===== src/rtl/lt24_pixel_writer.sv =====
// rtl/lt24_pixel_writer.sv - LT24 panel init sequencer and single-pixel 8080 bus writer (optional LT24_AUTOINC_EN)
module lt24_pixel_writer #(
    parameter int RST_CYCLES   = 4000,
    parameter int SLEEP_CYCLES = 6000000,
    parameter int WR_HALF      = 1
) (
    input  logic        clock,
    input  logic        globalReset,
    output logic        resetApp,
    input  logic [7:0]  xAddr,
    input  logic [8:0]  yAddr,
    input  logic [15:0] pixelData,
    input  logic        pixelWrite,
    output logic        pixelReady,
    output logic        LT24Wr_n,
    output logic        LT24Rd_n,
    output logic        LT24CS_n,
    output logic        LT24RS,
    output logic        LT24Reset_n,
    output logic        LT24LCDOn,
    output logic [15:0] LT24Data
);

    localparam logic [31:0] RST_LAST   = 32'(RST_CYCLES - 1);
    localparam logic [31:0] SLEEP_LAST = 32'(SLEEP_CYCLES - 1);
    localparam logic [31:0] HALF_LAST  = 32'(WR_HALF - 1);
    localparam logic [3:0]  PIX_WORD   = 4'd11;

    typedef enum logic [2:0] {
        ST_RST_LO, ST_RST_WAIT, ST_SLPOUT, ST_SLP_WAIT,
        ST_DISPON, ST_IDLE, ST_XFER, ST_DROP
    } state_t;

    // SETUP is the single clock between entering a bus state and the first Wr_n fall
    typedef enum logic [1:0] {PH_SETUP, PH_LOW, PH_HIGH} phase_t;

    state_t      state_q, state_d;
    phase_t      phase_q, phase_d;
    logic [31:0] cnt_q, cnt_d;
    logic [3:0]  word_q, word_d;
    logic        wr_n_q, wr_n_d;
    logic        rs_q, rs_d;
    logic [15:0] data_q, data_d;
    logic        reset_n_q, reset_n_d;
    logic        cs_n_q, cs_n_d;
    logic        lcd_on_q, lcd_on_d;
    logic        reset_app_q, reset_app_d;
    logic [7:0]  x_q, x_d;
    logic [8:0]  y_q, y_d;
    logic [15:0] pix_q, pix_d;

    logic        in_range;
    logic        is_cont;
    logic [3:0]  sel_idx;
    logic [16:0] bus_word;
    logic        word_last;
    logic        bus_done;

`ifdef LT24_AUTOINC_EN
    logic [7:0]  last_x_q, last_x_d;
    logic [8:0]  last_y_q, last_y_d;
    logic        cont_valid_q, cont_valid_d;

    assign is_cont = cont_valid_q && (yAddr == last_y_q)
                     && ({1'b0, xAddr} == ({1'b0, last_x_q} + 9'd1));
`else
    assign is_cont = 1'b0;
`endif

    assign in_range    = (xAddr <= 8'd239) && (yAddr <= 9'd319);
    assign pixelReady  = (state_q == ST_IDLE);
    assign resetApp    = reset_app_q;
    assign LT24Wr_n    = wr_n_q;
    assign LT24Rd_n    = 1'b1;
    assign LT24CS_n    = cs_n_q;
    assign LT24RS      = rs_q;
    assign LT24Reset_n = reset_n_q;
    assign LT24LCDOn   = lcd_on_q;
    assign LT24Data    = data_q;

    // {rs, data} for each of the 12 words of a full pixel write
    function automatic logic [16:0] xfer_word(input logic [3:0] idx, input logic [7:0] x,
                                              input logic [8:0] y, input logic [15:0] pix);
        case (idx)
            4'd0:    xfer_word = {1'b0, 16'h002A};
            4'd1:    xfer_word = {1'b1, 16'h0000};
            4'd2:    xfer_word = {1'b1, 8'h00, x};
            4'd3:    xfer_word = {1'b1, 16'h0000};
            4'd4:    xfer_word = {1'b1, 16'h00EF};
            4'd5:    xfer_word = {1'b0, 16'h002B};
            4'd6:    xfer_word = {1'b1, 15'h0000, y[8]};
            4'd7:    xfer_word = {1'b1, 8'h00, y[7:0]};
            4'd8:    xfer_word = {1'b1, 16'h0001};
            4'd9:    xfer_word = {1'b1, 16'h003F};
            4'd10:   xfer_word = {1'b0, 16'h002C};
            default: xfer_word = {1'b1, pix};
        endcase
    endfunction

    // Word source: fixed init commands, or the pixel table (looking one word ahead at the end of a high phase)
    always_comb begin
        sel_idx   = (phase_q == PH_HIGH) ? (word_q + 4'd1) : word_q;
        bus_word  = xfer_word(sel_idx, x_q, y_q, pix_q);
        word_last = (word_q == PIX_WORD);
        if (state_q == ST_SLPOUT) begin
            bus_word  = {1'b0, 16'h0011};
            word_last = 1'b1;
        end else if (state_q == ST_DISPON) begin
            bus_word  = {1'b0, 16'h0029};
            word_last = 1'b1;
        end
    end

    // Next-state logic: init sequence, handshake, and the shared Wr_n word engine
    always_comb begin
        state_d     = state_q;
        phase_d     = phase_q;
        cnt_d       = cnt_q;
        word_d      = word_q;
        wr_n_d      = wr_n_q;
        rs_d        = rs_q;
        data_d      = data_q;
        reset_n_d   = reset_n_q;
        cs_n_d      = cs_n_q;
        lcd_on_d    = lcd_on_q;
        reset_app_d = reset_app_q;
        x_d         = x_q;
        y_d         = y_q;
        pix_d       = pix_q;
        bus_done    = 1'b0;
`ifdef LT24_AUTOINC_EN
        last_x_d     = last_x_q;
        last_y_d     = last_y_q;
        cont_valid_d = cont_valid_q;
`endif

        if (state_q inside {ST_SLPOUT, ST_DISPON, ST_XFER}) begin
            case (phase_q)
                PH_SETUP: begin
                    wr_n_d         = 1'b0;
                    {rs_d, data_d} = bus_word;
                    phase_d        = PH_LOW;
                    cnt_d          = 32'd0;
                end
                PH_LOW: begin
                    if (cnt_q == HALF_LAST) begin
                        wr_n_d  = 1'b1;
                        phase_d = PH_HIGH;
                        cnt_d   = 32'd0;
                    end else begin
                        cnt_d = cnt_q + 32'd1;
                    end
                end
                PH_HIGH: begin
                    if (cnt_q == HALF_LAST) begin
                        cnt_d = 32'd0;
                        if (word_last) begin
                            bus_done = 1'b1;
                        end else begin
                            word_d         = word_q + 4'd1;
                            wr_n_d         = 1'b0;
                            {rs_d, data_d} = bus_word;
                            phase_d        = PH_LOW;
                        end
                    end else begin
                        cnt_d = cnt_q + 32'd1;
                    end
                end
                default: phase_d = PH_SETUP;
            endcase
        end

        case (state_q)
            ST_RST_LO: begin
                if (cnt_q == RST_LAST) begin
                    state_d   = ST_RST_WAIT;
                    cnt_d     = 32'd0;
                    reset_n_d = 1'b1;
                    cs_n_d    = 1'b0;
                end else begin
                    cnt_d = cnt_q + 32'd1;
                end
            end
            ST_RST_WAIT: begin
                if (cnt_q == RST_LAST) begin
                    state_d = ST_SLPOUT;
                    cnt_d   = 32'd0;
                    phase_d = PH_SETUP;
                end else begin
                    cnt_d = cnt_q + 32'd1;
                end
            end
            ST_SLPOUT: begin
                if (bus_done) state_d = ST_SLP_WAIT;
            end
            ST_SLP_WAIT: begin
                if (cnt_q == SLEEP_LAST) begin
                    state_d = ST_DISPON;
                    cnt_d   = 32'd0;
                    phase_d = PH_SETUP;
                end else begin
                    cnt_d = cnt_q + 32'd1;
                end
            end
            ST_DISPON: begin
                if (bus_done) begin
                    state_d     = ST_IDLE;
                    lcd_on_d    = 1'b1;
                    reset_app_d = 1'b0;
                end
            end
            ST_IDLE: begin
                if (pixelWrite) begin
                    x_d   = xAddr;
                    y_d   = yAddr;
                    pix_d = pixelData;
                    if (!in_range) begin
                        state_d = ST_DROP;
`ifdef LT24_AUTOINC_EN
                        cont_valid_d = 1'b0;
`endif
                    end else begin
                        state_d = ST_XFER;
                        phase_d = PH_SETUP;
                        cnt_d   = 32'd0;
                        word_d  = is_cont ? PIX_WORD : 4'd0;
                    end
                end
            end
            ST_XFER: begin
                if (bus_done) begin
                    state_d = ST_IDLE;
`ifdef LT24_AUTOINC_EN
                    last_x_d     = x_q;
                    last_y_d     = y_q;
                    cont_valid_d = 1'b1;
`endif
                end
            end
            ST_DROP: state_d = ST_IDLE;
            default: state_d = ST_RST_LO;
        endcase
    end

    // State and output registers; reset drops everything back to panel-reset values at once
    always_ff @(posedge clock or posedge globalReset) begin
        if (globalReset) begin
            state_q     <= ST_RST_LO;
            phase_q     <= PH_SETUP;
            cnt_q       <= 32'd0;
            word_q      <= 4'd0;
            wr_n_q      <= 1'b1;
            rs_q        <= 1'b1;
            data_q      <= 16'h0000;
            reset_n_q   <= 1'b0;
            cs_n_q      <= 1'b1;
            lcd_on_q    <= 1'b0;
            reset_app_q <= 1'b1;
            x_q         <= 8'd0;
            y_q         <= 9'd0;
            pix_q       <= 16'h0000;
`ifdef LT24_AUTOINC_EN
            last_x_q     <= 8'd0;
            last_y_q     <= 9'd0;
            cont_valid_q <= 1'b0;
`endif
        end else begin
            state_q     <= state_d;
            phase_q     <= phase_d;
            cnt_q       <= cnt_d;
            word_q      <= word_d;
            wr_n_q      <= wr_n_d;
            rs_q        <= rs_d;
            data_q      <= data_d;
            reset_n_q   <= reset_n_d;
            cs_n_q      <= cs_n_d;
            lcd_on_q    <= lcd_on_d;
            reset_app_q <= reset_app_d;
            x_q         <= x_d;
            y_q         <= y_d;
            pix_q       <= pix_d;
`ifdef LT24_AUTOINC_EN
            last_x_q     <= last_x_d;
            last_y_q     <= last_y_d;
            cont_valid_q <= cont_valid_d;
`endif
        end
    end

endmodule


===== config.mk =====
export PLATFORM = asap7
export DESIGN_NAME = lt24_pixel_writer
export DESIGN_NICKNAME = d
export VERILOG_FILES = /design/src/rtl/lt24_pixel_writer.sv
export SDC_FILE = /design/constraint.sdc
export NUM_CORES = 1
export LEC_CHECK = 0
export BUFFER_PORTS_ARGS = -buffer_cell BUFx3_ASAP7_75t_R
export CAP_MARGIN = 20
export CORE_ASPECT_RATIO = 1.1
export CORE_MARGIN = 1.2
export CORE_UTILIZATION = 60
export CORNER = TC
export DETAILED_ROUTE_END_ITERATION = 8
export HOLD_SLACK_MARGIN = 12.0
export PLACE_DENSITY = 0.82
export SETUP_SLACK_MARGIN = 50.0
export SYNTH_ARGS = -nofsm -noshare
export SYNTH_HDL_FRONTEND = slang
export SYNTH_SLANG_ARGS = --single-unit

===== constraint.sdc =====
# times in ps, capacitances in fF
create_clock -name clock -period 510 [get_ports clock]
set_clock_uncertainty 15 [all_clocks]
set_input_delay 25.5 -clock clock [delete_from_list [all_inputs] [get_ports clock]]
set_output_delay 25.5 -clock clock [all_outputs]
set_load 3 [all_outputs]

===== asap7_excerpts/config.mk =====
# Excerpt of asap7/config.mk
# The design's config.mk overrides what is set with ?=.
export DONT_USE_CELLS          = *x1p*_ASAP7* *xp*_ASAP7*
export DONT_USE_CELLS          += SDF* ICG*
export PLACE_DENSITY ?= 0.60
export MIN_ROUTING_LAYER       ?= M2
export MIN_CLK_ROUTING_LAYER   ?= M4
export MAX_ROUTING_LAYER       ?= M7

===== asap7_excerpts/tech.lef =====
# Excerpt of asap7/lef/asap7_tech_1x_201209.lef
LAYER M1
  TYPE ROUTING ;
  DIRECTION VERTICAL ;
  PITCH 0.036 ;
  WIDTH 0.018 ;
END M1
LAYER M2
  TYPE ROUTING ;
  DIRECTION HORIZONTAL ;
  WIDTH 0.018 ;
  PITCH 0.045 0.036 ;
END M2
LAYER M3
  TYPE ROUTING ;
  DIRECTION VERTICAL ;
  PITCH 0.036 ;
  WIDTH 0.018 ;
END M3
LAYER M4
  TYPE ROUTING ;
  DIRECTION HORIZONTAL ;
  PITCH 0.048 ;
  WIDTH 0.024 ;
END M4
LAYER M5
  TYPE ROUTING ;
  DIRECTION VERTICAL ;
  PITCH 0.048 ;
  WIDTH 0.024 ;
END M5
LAYER M6
  TYPE ROUTING ;
  DIRECTION HORIZONTAL ;
  PITCH 0.064 ;
  WIDTH 0.032 ;
END M6
LAYER M7
  TYPE ROUTING ;
  DIRECTION VERTICAL ;
  PITCH 0.064 ;
  WIDTH 0.032 ;
  TYPE ROUTING ;
  DIRECTION VERTICAL ;
END M7
# Excerpt of asap7/lef/asap7sc7p5t_28_R_1x_220121a.lef
SITE asap7sc7p5t
  CLASS CORE ;
  SIZE 0.054 BY 0.270 ;
END asap7sc7p5t

===== asap7_excerpts/setRC.tcl =====
# Excerpt of asap7/setRC.tcl
# Resistance in kohm and capacitance in fF, per um of wire. Final timing uses extracted values instead.
set_layer_rc -layer M2 -resistance 4.62311E-02 -capacitance 1.84542E-01
set_layer_rc -layer M3 -resistance 3.63251E-02 -capacitance 1.53955E-01
set_layer_rc -layer M4 -resistance 2.03083E-02 -capacitance 1.89434E-01
set_layer_rc -layer M5 -resistance 1.93005E-02 -capacitance 1.71593E-01
set_layer_rc -layer M6 -resistance 1.18619E-02 -capacitance 1.76146E-01
set_layer_rc -layer M7 -resistance 1.25311E-02 -capacitance 1.47030E-01
set_wire_rc -signal -resistance 3.23151E-02 -capacitance 1.73323E-01
set_wire_rc -clock -resistance 5.13971E-02 -capacitance 1.44549E-01

===== asap7_excerpts/cells.lib =====
/* Parts of the Liberty data used for synthesis and timing (excerpt, values as in the source).
   Cells: for some kinds of gate, the type with the most instances after synthesis (run 1). It also
   covers part of the worst setup path after layout (run 1). Some of that path's arcs have their
   delay table, in full. The other tables are samples, cut to their first index points. All files
   have the units and conditions of the first. Other cells, attributes and tables are omitted. */
/* asap7/lib/NLDM/asap7sc7p5t_INVBUF_RVT_TT_nldm_220122.lib.gz */
library (asap7sc7p5t_INVBUF_RVT_TT_nldm_211120) {
  delay_model : table_lookup;
  capacitive_load_unit (1,ff);
  leakage_power_unit : "1pW";
  time_unit : "1ps";
  voltage_unit : "1V";
  input_threshold_pct_fall : 50;
  input_threshold_pct_rise : 50;
  nom_temperature : 25;
  nom_voltage : 0.7;
  output_threshold_pct_fall : 50;
  output_threshold_pct_rise : 50;
  slew_lower_threshold_pct_fall : 10;
  slew_lower_threshold_pct_rise : 10;
  slew_upper_threshold_pct_fall : 90;
  slew_upper_threshold_pct_rise : 90;
  operating_conditions (PVT_0P7V_25C) {
    process : 1;
    temperature : 25;
    voltage : 0.7;
  }
  lu_table_template (delay_template_7x7_x1) {
    variable_1 : input_net_transition;
    variable_2 : total_output_net_capacitance;
  }
  cell (INVx1_ASAP7_75t_R) {
    area : 0.04374;
    leakage_power () {
      value : 51.1588;
    }
    pin (Y) {
      direction : output;
      function : "!A";
      timing () {
        related_pin : "A";
        timing_sense : negative_unate;
        timing_type : combinational;
        cell_rise (delay_template_7x7_x1) {
          index_1 ("5, 10, 20, 40, 80, 160, 320");
          index_2 ("0.72, 1.44, 2.88, 5.76, 11.52, 23.04, 46.08");
          values ( \
            "6.90715, 9.84125, 15.5755, 26.9756, 49.6911, 95.0852, 185.841", \
            "8.69936, 11.6159, 17.3129, 28.738, 51.4415, 96.774, 187.526", \
            "11.5932, 15.2686, 21.1646, 32.4575, 55.0418, 100.506, 191.151", \
            "15.6899, 20.6986, 28.2361, 39.9619, 62.513, 107.798, 198.791", \
            "21.0838, 28.1233, 38.7407, 54.3196, 77.9532, 123.03, 213.516", \
            "28.5652, 38.3047, 53.061, 74.7708, 106.1, 154.007, 243.749", \
            "38.8422, 52.0426, 72.259, 102.852, 146.785, 210.057, 305.864" \
          );
        }
      }
    }
    pin (A) {
      direction : input;
      capacitance : 0.619928;
      rise_capacitance : 0.619928;
      fall_capacitance : 0.619647;
    }
  }
}
/* asap7/lib/NLDM/asap7sc7p5t_OA_RVT_TT_nldm_211120.lib.gz */
library (asap7sc7p5t_OA_RVT_TT_nldm_211120) {
  power_lut_template (power_template_7x7_x1) {
    variable_1 : input_transition_time;
    variable_2 : total_output_net_capacitance;
  }
  cell (OA21x2_ASAP7_75t_R) {
    area : 0.10206;
    leakage_power () {
      value : 177.822;
    }
    pin (Y) {
      direction : output;
      function : "(A1 * B) + (A2 * B)";
      internal_power () {
        related_pin : "B";
        when : "(!A1 * A2)";
        rise_power (power_template_7x7_x1) {
          index_1 ("5, 10, 20");
          index_2 ("1.44, 2.88");
          values ( \
            "0.171632, 0.179926", \
            "0.167973, 0.176017", \
            "0.163838, 0.167562" \
          );
        }
      }
    }
    pin (A1) {
      direction : input;
      capacitance : 0.554684;
      rise_capacitance : 0.547145;
      fall_capacitance : 0.554684;
    }
    pin (A2) {
      direction : input;
      capacitance : 0.584891;
      rise_capacitance : 0.583924;
      fall_capacitance : 0.584891;
    }
    pin (B) {
      direction : input;
      capacitance : 0.572654;
      rise_capacitance : 0.572654;
      fall_capacitance : 0.565111;
    }
  }
}
/* asap7/lib/NLDM/asap7sc7p5t_SEQ_RVT_TT_nldm_220123.lib */
library (asap7sc7p5t_SEQ_RVT_TT_nldm_220123) {
  power_lut_template (passive_power_template_7x1) {
    variable_1 : input_transition_time;
  }
  cell (DFFASRHQNx1_ASAP7_75t_R) {
    area : 0.37908;
    leakage_power () {
      value : 288.555;
    }
    pin (QN) {
      direction : output;
      function : "IQN";
    }
    pin (CLK) {
      direction : input;
      capacitance : 0.462899;
      rise_capacitance : 0.462899;
      fall_capacitance : 0.461096;
      internal_power () {
        when : "(!D * !RESETN * !SETN * !QN)";
        rise_power (passive_power_template_7x1) {
          index_1 ("5, 10");
          values ( \
            "0.267014, 0.264108" \
          );
        }
      }
    }
    pin (D) {
      direction : input;
      capacitance : 0.561679;
      rise_capacitance : 0.561679;
      fall_capacitance : 0.558755;
    }
    pin (RESETN) {
      direction : input;
      capacitance : 0.73979;
      rise_capacitance : 0.73979;
      fall_capacitance : 0.737324;
    }
    pin (SETN) {
      direction : input;
      capacitance : 1.07945;
      rise_capacitance : 1.07724;
      fall_capacitance : 1.07945;
    }
    ff (IQN,IQNN) {
      clear : "!SETN";
      clocked_on : "CLK";
      next_state : "!D";
      preset : "!RESETN";
    }
  }
}
/* asap7/lib/NLDM/asap7sc7p5t_SIMPLE_RVT_TT_nldm_211120.lib.gz */
library (asap7sc7p5t_SIMPLE_RVT_TT_nldm_211120) {
  lu_table_template (delay_template_7x7_x1) {
    variable_1 : input_net_transition;
    variable_2 : total_output_net_capacitance;
  }
  cell (AND3x1_ASAP7_75t_R) {
    area : 0.08748;
    pin (Y) {
      direction : output;
      function : "(A * B * C)";
      timing () {
        related_pin : "A";
        timing_sense : positive_unate;
        timing_type : combinational;
        cell_rise (delay_template_7x7_x1) {
          index_1 ("5, 10, 20, 40, 80, 160, 320");
          index_2 ("0.72, 1.44, 2.88, 5.76, 11.52, 23.04, 46.08");
          values ( \
            "21.9032, 25.6856, 32.1542, 43.9193, 66.7778, 112.209, 202.934", \
            "23.199, 27.0287, 33.423, 45.264, 68.1175, 113.545, 204.27", \
            "26.0651, 29.7847, 36.242, 48.0587, 70.9473, 116.391, 207.117", \
            "30.938, 34.7693, 41.3084, 53.1461, 75.9972, 121.454, 212.187", \
            "37.527, 41.366, 47.9587, 60.032, 83.1851, 128.678, 219.423", \
            "46.8281, 50.8046, 57.4809, 69.4922, 92.6312, 138.593, 229.408", \
            "59.5596, 63.9331, 70.9588, 83.0421, 106.127, 151.84, 243.007" \
          );
        }
      }
    }
    pin (A) {
      direction : input;
      capacitance : 0.589755;
      rise_capacitance : 0.589102;
      fall_capacitance : 0.589755;
    }
    pin (B) {
      direction : input;
      capacitance : 0.553015;
      rise_capacitance : 0.553015;
      fall_capacitance : 0.541101;
    }
    pin (C) {
      direction : input;
      capacitance : 0.55229;
      rise_capacitance : 0.55229;
      fall_capacitance : 0.539277;
    }
  }
  cell (NAND2x1_ASAP7_75t_R) {
    area : 0.08748;
    leakage_power () {
      value : 91.2355;
    }
    pin (Y) {
      direction : output;
      function : "(!A) + (!B)";
      timing () {
        related_pin : "B";
        timing_sense : negative_unate;
        timing_type : combinational;
        cell_fall (delay_template_7x7_x1) {
          index_1 ("5, 10, 20, 40, 80, 160, 320");
          index_2 ("0.72, 1.44, 2.88, 5.76, 11.52, 23.04, 46.08");
          values ( \
            "6.5223, 8.65977, 12.8212, 21.0656, 37.5115, 70.413, 136.198", \
            "8.14373, 10.2745, 14.4145, 22.6994, 39.1016, 72.107, 137.834", \
            "10.2158, 13.1088, 17.7457, 25.9856, 42.3784, 75.3163, 141.036", \
            "12.9037, 16.8992, 23.1671, 32.7547, 49.335, 82.1571, 147.899", \
            "15.9811, 21.3879, 30.0204, 43.0511, 62.8081, 95.4389, 161.352", \
            "19.2702, 26.6206, 38.4652, 56.308, 82.4591, 122.475, 188.335", \
            "21.6028, 31.7518, 47.6553, 72.2157, 108.6, 161.703, 241.635" \
          );
        }
      }
    }
    pin (A) {
      direction : input;
      capacitance : 0.990183;
      rise_capacitance : 0.990183;
      fall_capacitance : 0.953971;
    }
    pin (B) {
      direction : input;
      capacitance : 0.990331;
      rise_capacitance : 0.988843;
      fall_capacitance : 0.990331;
    }
  }
}

# Cells and area after synthesis (run 1), for the excerpt's cell types
synth_cell_usage:
  columns: ["cell_type", "n", "area_um2"]
  rows:
  - ["DFFASRHQNx1", 96, 36.392]
  - ["INVx1", 66, 2.887]
  - ["OA21x2", 58, 5.919]
  - ["NAND2x1", 48, 4.199]
  - ["AND3x1", 17, 1.487]
  - ["types not in the excerpt (32)", 319, 34.219]
  - ["all cells", 604, 85.103]

# Slew, load and delay along the final worst setup path (run 1)
# Extracted parasitics: loads include the wires, and delays are computed at the effective capacitance, not at the whole load.
layout_launch:
  kind: "register to register"
  launch_clk_at_ps: 66.9
layout_arcs:
  columns: ["cell_type", "arc", "edges", "input_wire_delay_ps", "in_slew_ps", "fanout", "output_load_fF", "cell_delay_ps", "out_arrival_ps"]
  rows:
  - ["DFFASRHQNx1", "CLK -> QN", "rise -> fall", 0.0, 28.3, 11, 10.02, 103.2, 170.1]
  - ["INVx1", "A -> Y", "fall -> rise", 1.3, 89.1, 5, 4.48, 49.2, 220.6]
  - ["AND3x1", "A -> Y", "rise -> rise", 0.6, 62.0, 10, 8.68, 67.6, 288.7]
  - ["NAND2x1", "B -> Y", "rise -> fall", 1.9, 85.8, 7, 5.91, 44.3, 335.0]
  - ["BUFx3", "A -> Y", "fall -> fall", 0.3, 56.3, 32, 28.45, 54.6, 389.9]
  - ["NAND2x1", "B -> Y", "fall -> rise", 15.7, 90.8, 1, 1.13, 29.3, 434.9]
  - ["OA21x2", "B -> Y", "rise -> rise", 0.2, 31.6, 1, 1.26, 27.1, 462.1]
  - ["BUFx2", "A -> Y", "rise -> rise", 0.2, 14.0, 1, 0.80, 18.8, 481.1]
layout_path_end:
  t_arrival_ps: 481.1
  required_ps: 548.2
  path_slack_ps: 67.0

==> results.yml, run 1 <==
min_path:
  hold_depth: 5
  min_to: "pix_q[0]$_DFFE_PP0P_"
  min_from: "pixelWrite"
  hold_path_class: "in -> reg"
setup_path:
  worstPathMaxFanout: 32
  worstPathRequired_ps: 548
  crit_family: "simple AND/OR/NAND/NOR gates"
  critPathMaxStageDelay_ps: 103
  r2r_end: "pix_q[10]$_DFFE_PP0P_"
  worstPathArrival_ps: 481
  critPathCaptureType: "flip-flop"
  cp.buffers_inverters: 3
  reg2reg_depth: 7
  critical_path.startpoint: "state_q[2]$_DFFE_PP0P_"
  r2r-start: "state_q[2]$_DFFE_PP0P_"
  crit_path_frequent_cell: "NAND2x1"
  start_kind: "flip-flop"
  r2r_setup_slack_ps: 67
  cpMaxStageDelayCell: "DFFASRHQNx1"
  crit_chain: "INVx1, AND3x1, NAND2x1, BUFx3, NAND2x1, OA21x2, BUFx2"
  critPathKind: "reg -> reg"
finish:
  drive_gt1_share_pct: 39.7
  multiInputGateArea_um2: 42.3
  final_cell_area_um2: 107
  fillerInstances: 601
  area_growth_pct: 25.6
  regArea_um2: 36.4
  diodes: 0
  finalNetCount: 911
logic_synthesis:
  yosysTopAreaCellShare_pct: 42.8
  synthFlopType: "DFFASRHQNx1"
  synth_most_common_cell: "DFFASRHQNx1"
  synth_comb_area_leader: "compound AO/OA/AOI/OAI gates"
  ys_types: 37
  ys_async_sr_fraction_pct: 100
  yosys_warnings: 1
  yosys-top-cells-count: "DFFASRHQNx1 (96), INVx1 (66), OA21x2 (58)"
  synth_fa_ha_area_share_pct: 0
  synthCells: 604
  synth-compound-area-share_pct: 25.5
  syn_avg_cell_area_um2: 0.141
  ys_seq_area_share_pct: 42.8
  synth-xor-area-share_pct: 1.51
  yosysTopAreaCell: "DFFASRHQNx1"
  ys_ff_latch: 96
  synthTopCellsByArea: "DFFASRHQNx1 (43%), OA21x2 (7.0%), NAND2x1 (4.9%)"
  yosys.area_share.simple_pct: 22.6
  syn-cell-area_um2: 85.1
drt:
  drt_pre_antenna_iters: 4
  dr_wl_m4_um: 208
  m2_length_um: 586
  avgRoutedWirePerCell_um: 2.11
  ant_nets: 0
  drc: 0
  first_iter_violations: 264
  routed_wl_mm: 2.05
  vias: 7200
  viasPerCell: 7.42
  wl_m3_mm: 1.16
place:
  finalWeightedCongestion: 0.592
  dpl_cell_area_um2: 94.4
  dpl.hpwl_mm: 1.27
  io_buffer_count: 58
timing:
  worstMarginPinSlew_ps: 208
  maxSlewHeadroom_pct: 35.0
  setup_viol: 0
  clock.fmax_mhz: 2260
  min_period_ps: 443
  fin_setup_tns_ps: 0
  timing.final.hold_violations: 0
  slew_viol_final: 0
  grt_setup_unrepaired: "no"
  fin_crit_sh_pct: 86.9
clocking:
  clkLatencyLatePin_ps: 69
  clk_pin_slew_ps: 32
  htree_levels: 3
  cts_tree: "done"
  cts_num_sinks: 96
  cts_root_buffer: "BUFx4"
  cts.path.max_buffers: 2
  cts_resized: 0
  cts-buffers-inserted: 9
pwr:
  p_comb_share_pct: 10.1
  power_density_nw_per_um2: 3030
  power_leakage_nw: 97.7
  p_seq_share_pct: 46.7
  p_int_mw: 0.225
  p_clk_share_pct: 43.2
  p_sw_mw: 0.0983
  vdd_drop_max_mv: 2.86
  p_sw_share_pct: 30.4
floorplanning:
  die_width_um: 13.8
  start_util_pct: 62.1
  die_area_um2: 205
  num_rows: 45
  die_height_um: 14.9
  ios: 60
  core_um2: 137
flow_run:
  maxCapViolCount: 0
grt:
  grt_pass1_vias: 6583
  grt_max_degree: 42
  grt_first_pass_wirelength_mm: 3.23
  grt_usage_pct: 12.0
  grt.overflow.total: 0
status:
  outcome: "finished clean"
## cell usage in the layout (no fill, tap or decap), types with 6 or more instances in the layout
cell,count
AND2x2,27
INVx1,65
AND4x1,23
AO221x1,6
OR4x1,18
OR5x1,8
OR3x1,23
NOR2x1,23
OAI21x1,17
AO32x1,16
NAND2x1,48
AND5x1,7
AO21x1,24
OA211x2,12
TIEHIx1,97
OA21x2,58
BUFx3,71
OAI22x1,21
BUFx4,9
BUFx2,139
AOI21x1,11
DFFASRHQNx1,96
XNOR2x2,7
AND3x1,17
OR2x2,7
## state kept, by name (all words and copies together) (netlist names)
name / cells
pix_q: 16
x_q: 8
cnt_q: 32
LT24RS: 1
word_q: 4
phase_q: 2
LT24Wr_n: 1
y_q: 9
LT24Reset_n: 1
LT24CS_n: 1
state_q: 3
resetApp: 1
LT24Data: 16
LT24LCDOn: 1
## kinds of logic after synthesis
kind of cell / Yosys count
simple gates: 205
compound gates: 182
buf+inv: 112
flops: 96
xor+xnor: 8
other cells: 1
## worst max path at each step
| stage | endpoint | cells after the start |
|---|---|---|
| final | pix_q[10]$_DFFE_PP0P_ | 7 |
| after global routing | pix_q[10]$_DFFE_PP0P_ | 7 |
| after CTS | pix_q[13]$_DFFE_PP0P_ | 7 |
| after detailed placement | cnt_q[31]$_DFF_PP0_ | 6 |
| after global placement | cnt_q[31]$_DFF_PP0_ | 6 |
| after floorplan | LT24CS_n$_DFFE_PP1P_ | 1 |
## worst register-to-register path, stage delays in order, from the launching register on
cell	delay, ps
DFFASRHQNx1	103
INVx1	50
AND3x1	68
NAND2x1	46
BUFx3	55
NAND2x1	45
OA21x2	27
BUFx2	19
## power groups by stage
| stage | sequential [mW] | combinational, mW | clock (mW) |
|---|---|---|---|
| 6_report | 0.151 | 0.0327 | 0.140 |
| 5_1_grt | 0.151 | 0.0340 | 0.145 |
| 4_1_cts | 0.151 | 0.0311 | 0.139 |
| 3_5_place_dp | 0.156 | 0.0175 | 0 |
| 3_3_place_gp | 0.156 | 0.0174 | 0 |
| 2_1_floorplan | 0.157 | 0.00964 | 0 |
## through the flow
stage / std cells / setup WS [ps] / total power, mW / hold slack (ps) / util, %
finish: 970 / 67.0 / 0.323 / 19.5 / 77.9
global route: 970 / 66.1 / 0.330 / 18.3 / 77.9
CTS: 967 / 77.9 / 0.321 / 17.4 / 77.8
detailed placement: 812 / 81.7 / 0.174 / 36.5 / 68.8
global placement: 812 / 87.2 / 0.174 / 36.4 / 68.8
floorplan: 700 / 98.1 / 0.167 / 21.2 / -
## final cells by class
class / instances / share of cell area (%)
clock inverter: 4 / 0.587
clock buffer: 12 / 1.38
inverter: 66 / 2.73
tap: 90 / 2.46
timing repair buffer: 210 / 15.3
sequential: 96 / 34.0
tie: 97 / 3.97
multi-input combinational: 395 / 39.5
## timing repair
item,in CTS,in global routing
endpoints found under the setup margin,0,2
hold buffers,139,0
endpoints found under the hold margin,78,0
setup buffers,0,3
## metal layers
layer / track usage, % / part of all wire, % / vias to the layer above
M7: 0 / 0 / -
M6: 0 / 0 / 0
M5: 4.64 / 4.7 / 0
M4: 1.83 / 10 / 96
M3: 28.0 / 57 / 651
M2: 23.4 / 29 / 3856
M1: - / - / 2597
(Power assumes the default switching activity.)
==> run 2: changes to the inputs <==
--- a/config.mk
+++ b/config.mk
@@ -5,6 +5,7 @@
 export SDC_FILE = /design/constraint.sdc
 export NUM_CORES = 1
 export LEC_CHECK = 0
+export ABC_AREA = 1
 export BUFFER_PORTS_ARGS = -buffer_cell BUFx3_ASAP7_75t_R
 export CAP_MARGIN = 20
 export CORE_ASPECT_RATIO = 1.1
==> run 2 against run 1 <==
  * Flip-flop and latch count is the same
  * Area after synthesis grew 5.0%
  * Global-route usage fell by 0.27 points
  * Combinational power rose to 17 times the previous value
  * Count of clock-buffer cells in the layout decreased by 2
  * First-iteration DRC count decreased by 48%
  * Fmax increased by 7.1%
  * Clock power decreased by 9%
  * Sequential share of layout area down 1.7 points
  * Die area rose by 4.2%
  * Register-to-register slack better by 30 ps
  * Worst hold slack lost 5.5 ps
  * Critical endpoint is now LT24Data[13]$_DFFE_PP0P_
==> results.yml, run 2 <==
place:
  pre_cts_slack_ps: 102
  dp.cells: 875
  finalWeightedCongestion: 0.587
  dpl.hpwl_mm: 1.30
  io_buffer_count: 58
finish:
  finalNetCount: 968
  largest_reg_flops: 32
  final_cell_mix: "BUFx2 (139), TIEHIx1 (97), DFFASRHQNx1 (96)"
  final_cells: 1029
  fillerInstances: 635
  regArea_um2: 36.4
  diodes: 0
  largest-register: "cnt_q"
  drive_gt1_share_pct: 34.6
  final_common_cell: "BUFx2"
  area_growth_pct: 25.7
  multiInputGateArea_um2: 46.6
logic_synthesis:
  syn_avg_cell_area_um2: 0.139
  synthCells: 643
  ys_types: 41
  synth-xor-area-share_pct: 5.04
  yosysTopAreaCellShare_pct: 40.7
  synth-compound-area-share_pct: 18.5
  ys_ff_latch: 96
  yosys-top-cells-count: "DFFASRHQNx1 (96), INVx1 (87), NOR2x1 (85)"
  yosys_warnings: 1
  synth_fa_ha_area_share_pct: 0
  synthTopCellsByArea: "DFFASRHQNx1 (41%), NOR2x1 (8.3%), NAND2x1 (7.2%)"
  yosys.area_share.simple_pct: 28.7
  synth_most_common_cell: "DFFASRHQNx1"
  ys_async_sr_fraction_pct: 100
  syn-cell-area_um2: 89.4
  ys_seq_area_share_pct: 40.7
  synthFlopType: "DFFASRHQNx1"
  yosysTopAreaCell: "DFFASRHQNx1"
  synth_comb_area_leader: "simple AND/OR/NAND/NOR gates"
setup_path:
  start_kind: "flip-flop"
  cpMaxStageDelayCell: "DFFASRHQNx1"
  worstPathRequired_ps: 546
  cp.buffers_inverters: 1
  crit_chain: "NOR2x2, NAND2x2, NOR2x2, OAI21x1, NOR2x2, NAND2x2, NAND2x2, NOR2x2, INVx5, OAI21x1"
  crit_cells: 10
  reg2reg_depth: 10
  worstPathMaxFanout: 9
  critPathCaptureType: "flip-flop"
  critPathMaxStageDelay_ps: 105
  critPathKind: "reg -> reg"
  r2r_setup_slack_ps: 97
  crit_path_frequent_cell: "NOR2x2"
  crit_family: "simple AND/OR/NAND/NOR gates"
  worstPathArrival_ps: 449
timing:
  fin_setup_tns_ps: 0
  fin_crit_sh_pct: 81.1
  slew_viol_final: 0
  setup_viol: 0
  worst_slack_ps: 96.6
  grt_setup_unrepaired: "no"
  worstMarginPinSlew_ps: 192
  min_period_ps: 413
  maxSlewHeadroom_pct: 39.9
  timing.final.hold_violations: 0
  clock.fmax_mhz: 2420
clocking:
  cts_root_buffer: "BUFx4"
  htree_levels: 3
  cts_tree: "done"
  cts_num_sinks: 96
  cts_resized: 0
  clk_pin_slew_ps: 30
  cts.path.max_buffers: 2
  clkLatencyLatePin_ps: 69
  cts-buffers-inserted: 9
  cts_setup_buffers: 0
drt:
  first_iter_violations: 138
  ant_nets: 0
  drt_pre_antenna_iters: 4
  avgRoutedWirePerCell_um: 1.93
  viasPerCell: 6.55
  vias: 6738
  drc: 0
  routed_wl_mm: 1.98
pwr:
  p_comb_share_pct: 54.2
  p_sw_mw: 0.466
  power_mw: 0.999
  vdd_drop_max_mv: 2.50
  p_seq_share_pct: 33.0
  p_clk_share_pct: 12.8
  power_density_nw_per_um2: 8890
  p_int_mw: 0.533
  power_leakage_nw: 82.4
  p_sw_share_pct: 46.6
flow_run:
  maxCapViolCount: 0
floorplanning:
  ios: 60
  die_height_um: 15.2
  die_width_um: 14.0
  start_util_pct: 62.3
  num_rows: 46
  die_area_um2: 213
  core_um2: 144
grt:
  grt_usage_pct: 11.7
  grt_first_pass_wirelength_mm: 3.21
  grt_max_degree: 68
  grt.overflow.total: 0
  grt_pass1_vias: 6620
min_path:
  hold_depth: 7
  hold_path_class: "in -> reg"
status:
  outcome: "finished clean"
-- run 2: cell count changes after synthesis, sizes merged, moves of 12 or more --
cell   delta
NOR2     +71
OA21     -48
NAND2    +32
INV      +30
BUF      -27
XOR2     +24
AO21     +23
AND4     -17
AO32     -16
AO22     +15
OR3      -15
OR4      -14
OAI21    +13
OA211    -12
-- run 2: layer usage --
metal	wire length [um]	vias up	track usage, %
M7	0	-	0
M6	0	0	0
M5	73	0	2.98
M4	168	73	2.31
M3	1120	427	27.5
M2	617	3685	23.7
M1	-	2553	-
-- run 2: area by class of cell --
class                           count  area share [%]
Multi-Input combinational cell    431            41.5
Clock inverter                      6            1.10
Timing Repair Buffer              201            13.9
Sequential cell                    96            32.4
Inverter                           96            4.05
Tie cell                           97            3.78
Clock buffer                       10           0.882
Tap cell                           92            2.39
-- run 2: worst paths after layout --
| kind | to | startpoint |
|---|---|---|
| worst max-delay path | LT24Data[13]$_DFFE_PP0P_ | word_q[1]$_DFF_PP0_ |
| worst min-delay path | state_q[1]$_DFFE_PP0P_ | pixelWrite |
| worst max register to register | LT24Data[13]$_DFFE_PP0P_ | word_q[1]$_DFF_PP0_ |
| worst min register to register | LT24Data[8]$_DFFE_PP0P_ | pix_q[8]$_DFFE_PP0P_ |
| max in group asynchronous | word_q[0]$_DFF_PP0_ | globalReset |
| min in group asynchronous | LT24RS$_DFFE_PP1P_ | globalReset |
-- run 2: kinds of logic after synthesis --
| kind of cell | Yosys count |
|---|---|
| buf+inv | 115 |
| other cells | 1 |
| flops | 96 |
| xor+xnor | 28 |
| simple gates | 260 |
| compound gates | 143 |
-- run 2: through the flow --
step                      util, %  cell area [um^2]  hold WS, ps
after floorplan                 -              93.6         18.4
after global placement       69.7               100         33.9
after detailed placement     69.7               100         34.1
after CTS                    78.3               112         13.2
after global routing         78.3               112         13.3
final                        78.3               112         14.0
-- run 2: what timing repair did --
item | CTS | global route
hold buffers | 138 | 0
endpoints found under the hold margin | 84 | 0
setup endpoints to repair | 0 | 0
-- run 2: worst min-delay path, delay by kind of cell --
family | cells | cell delay (ps)
and+or+nand+nor | 3 | 35
buffers and inverters | 2 | 30
AOI/OAI and AO/OA | 2 | 25
-- run 2: power by group through the flow --
| stage | clock, mW | combinational (mW) | sequential (mW) |
|---|---|---|---|
| finish | 0.128 | 0.541 | 0.330 |
| global route | 0.134 | 0.565 | 0.333 |
| CTS | 0.127 | 0.531 | 0.327 |
| detailed placement | 0 | 0.470 | 0.333 |
| global placement | 0 | 0.464 | 0.332 |
| floorplan | 0 | 0.423 | 0.315 |
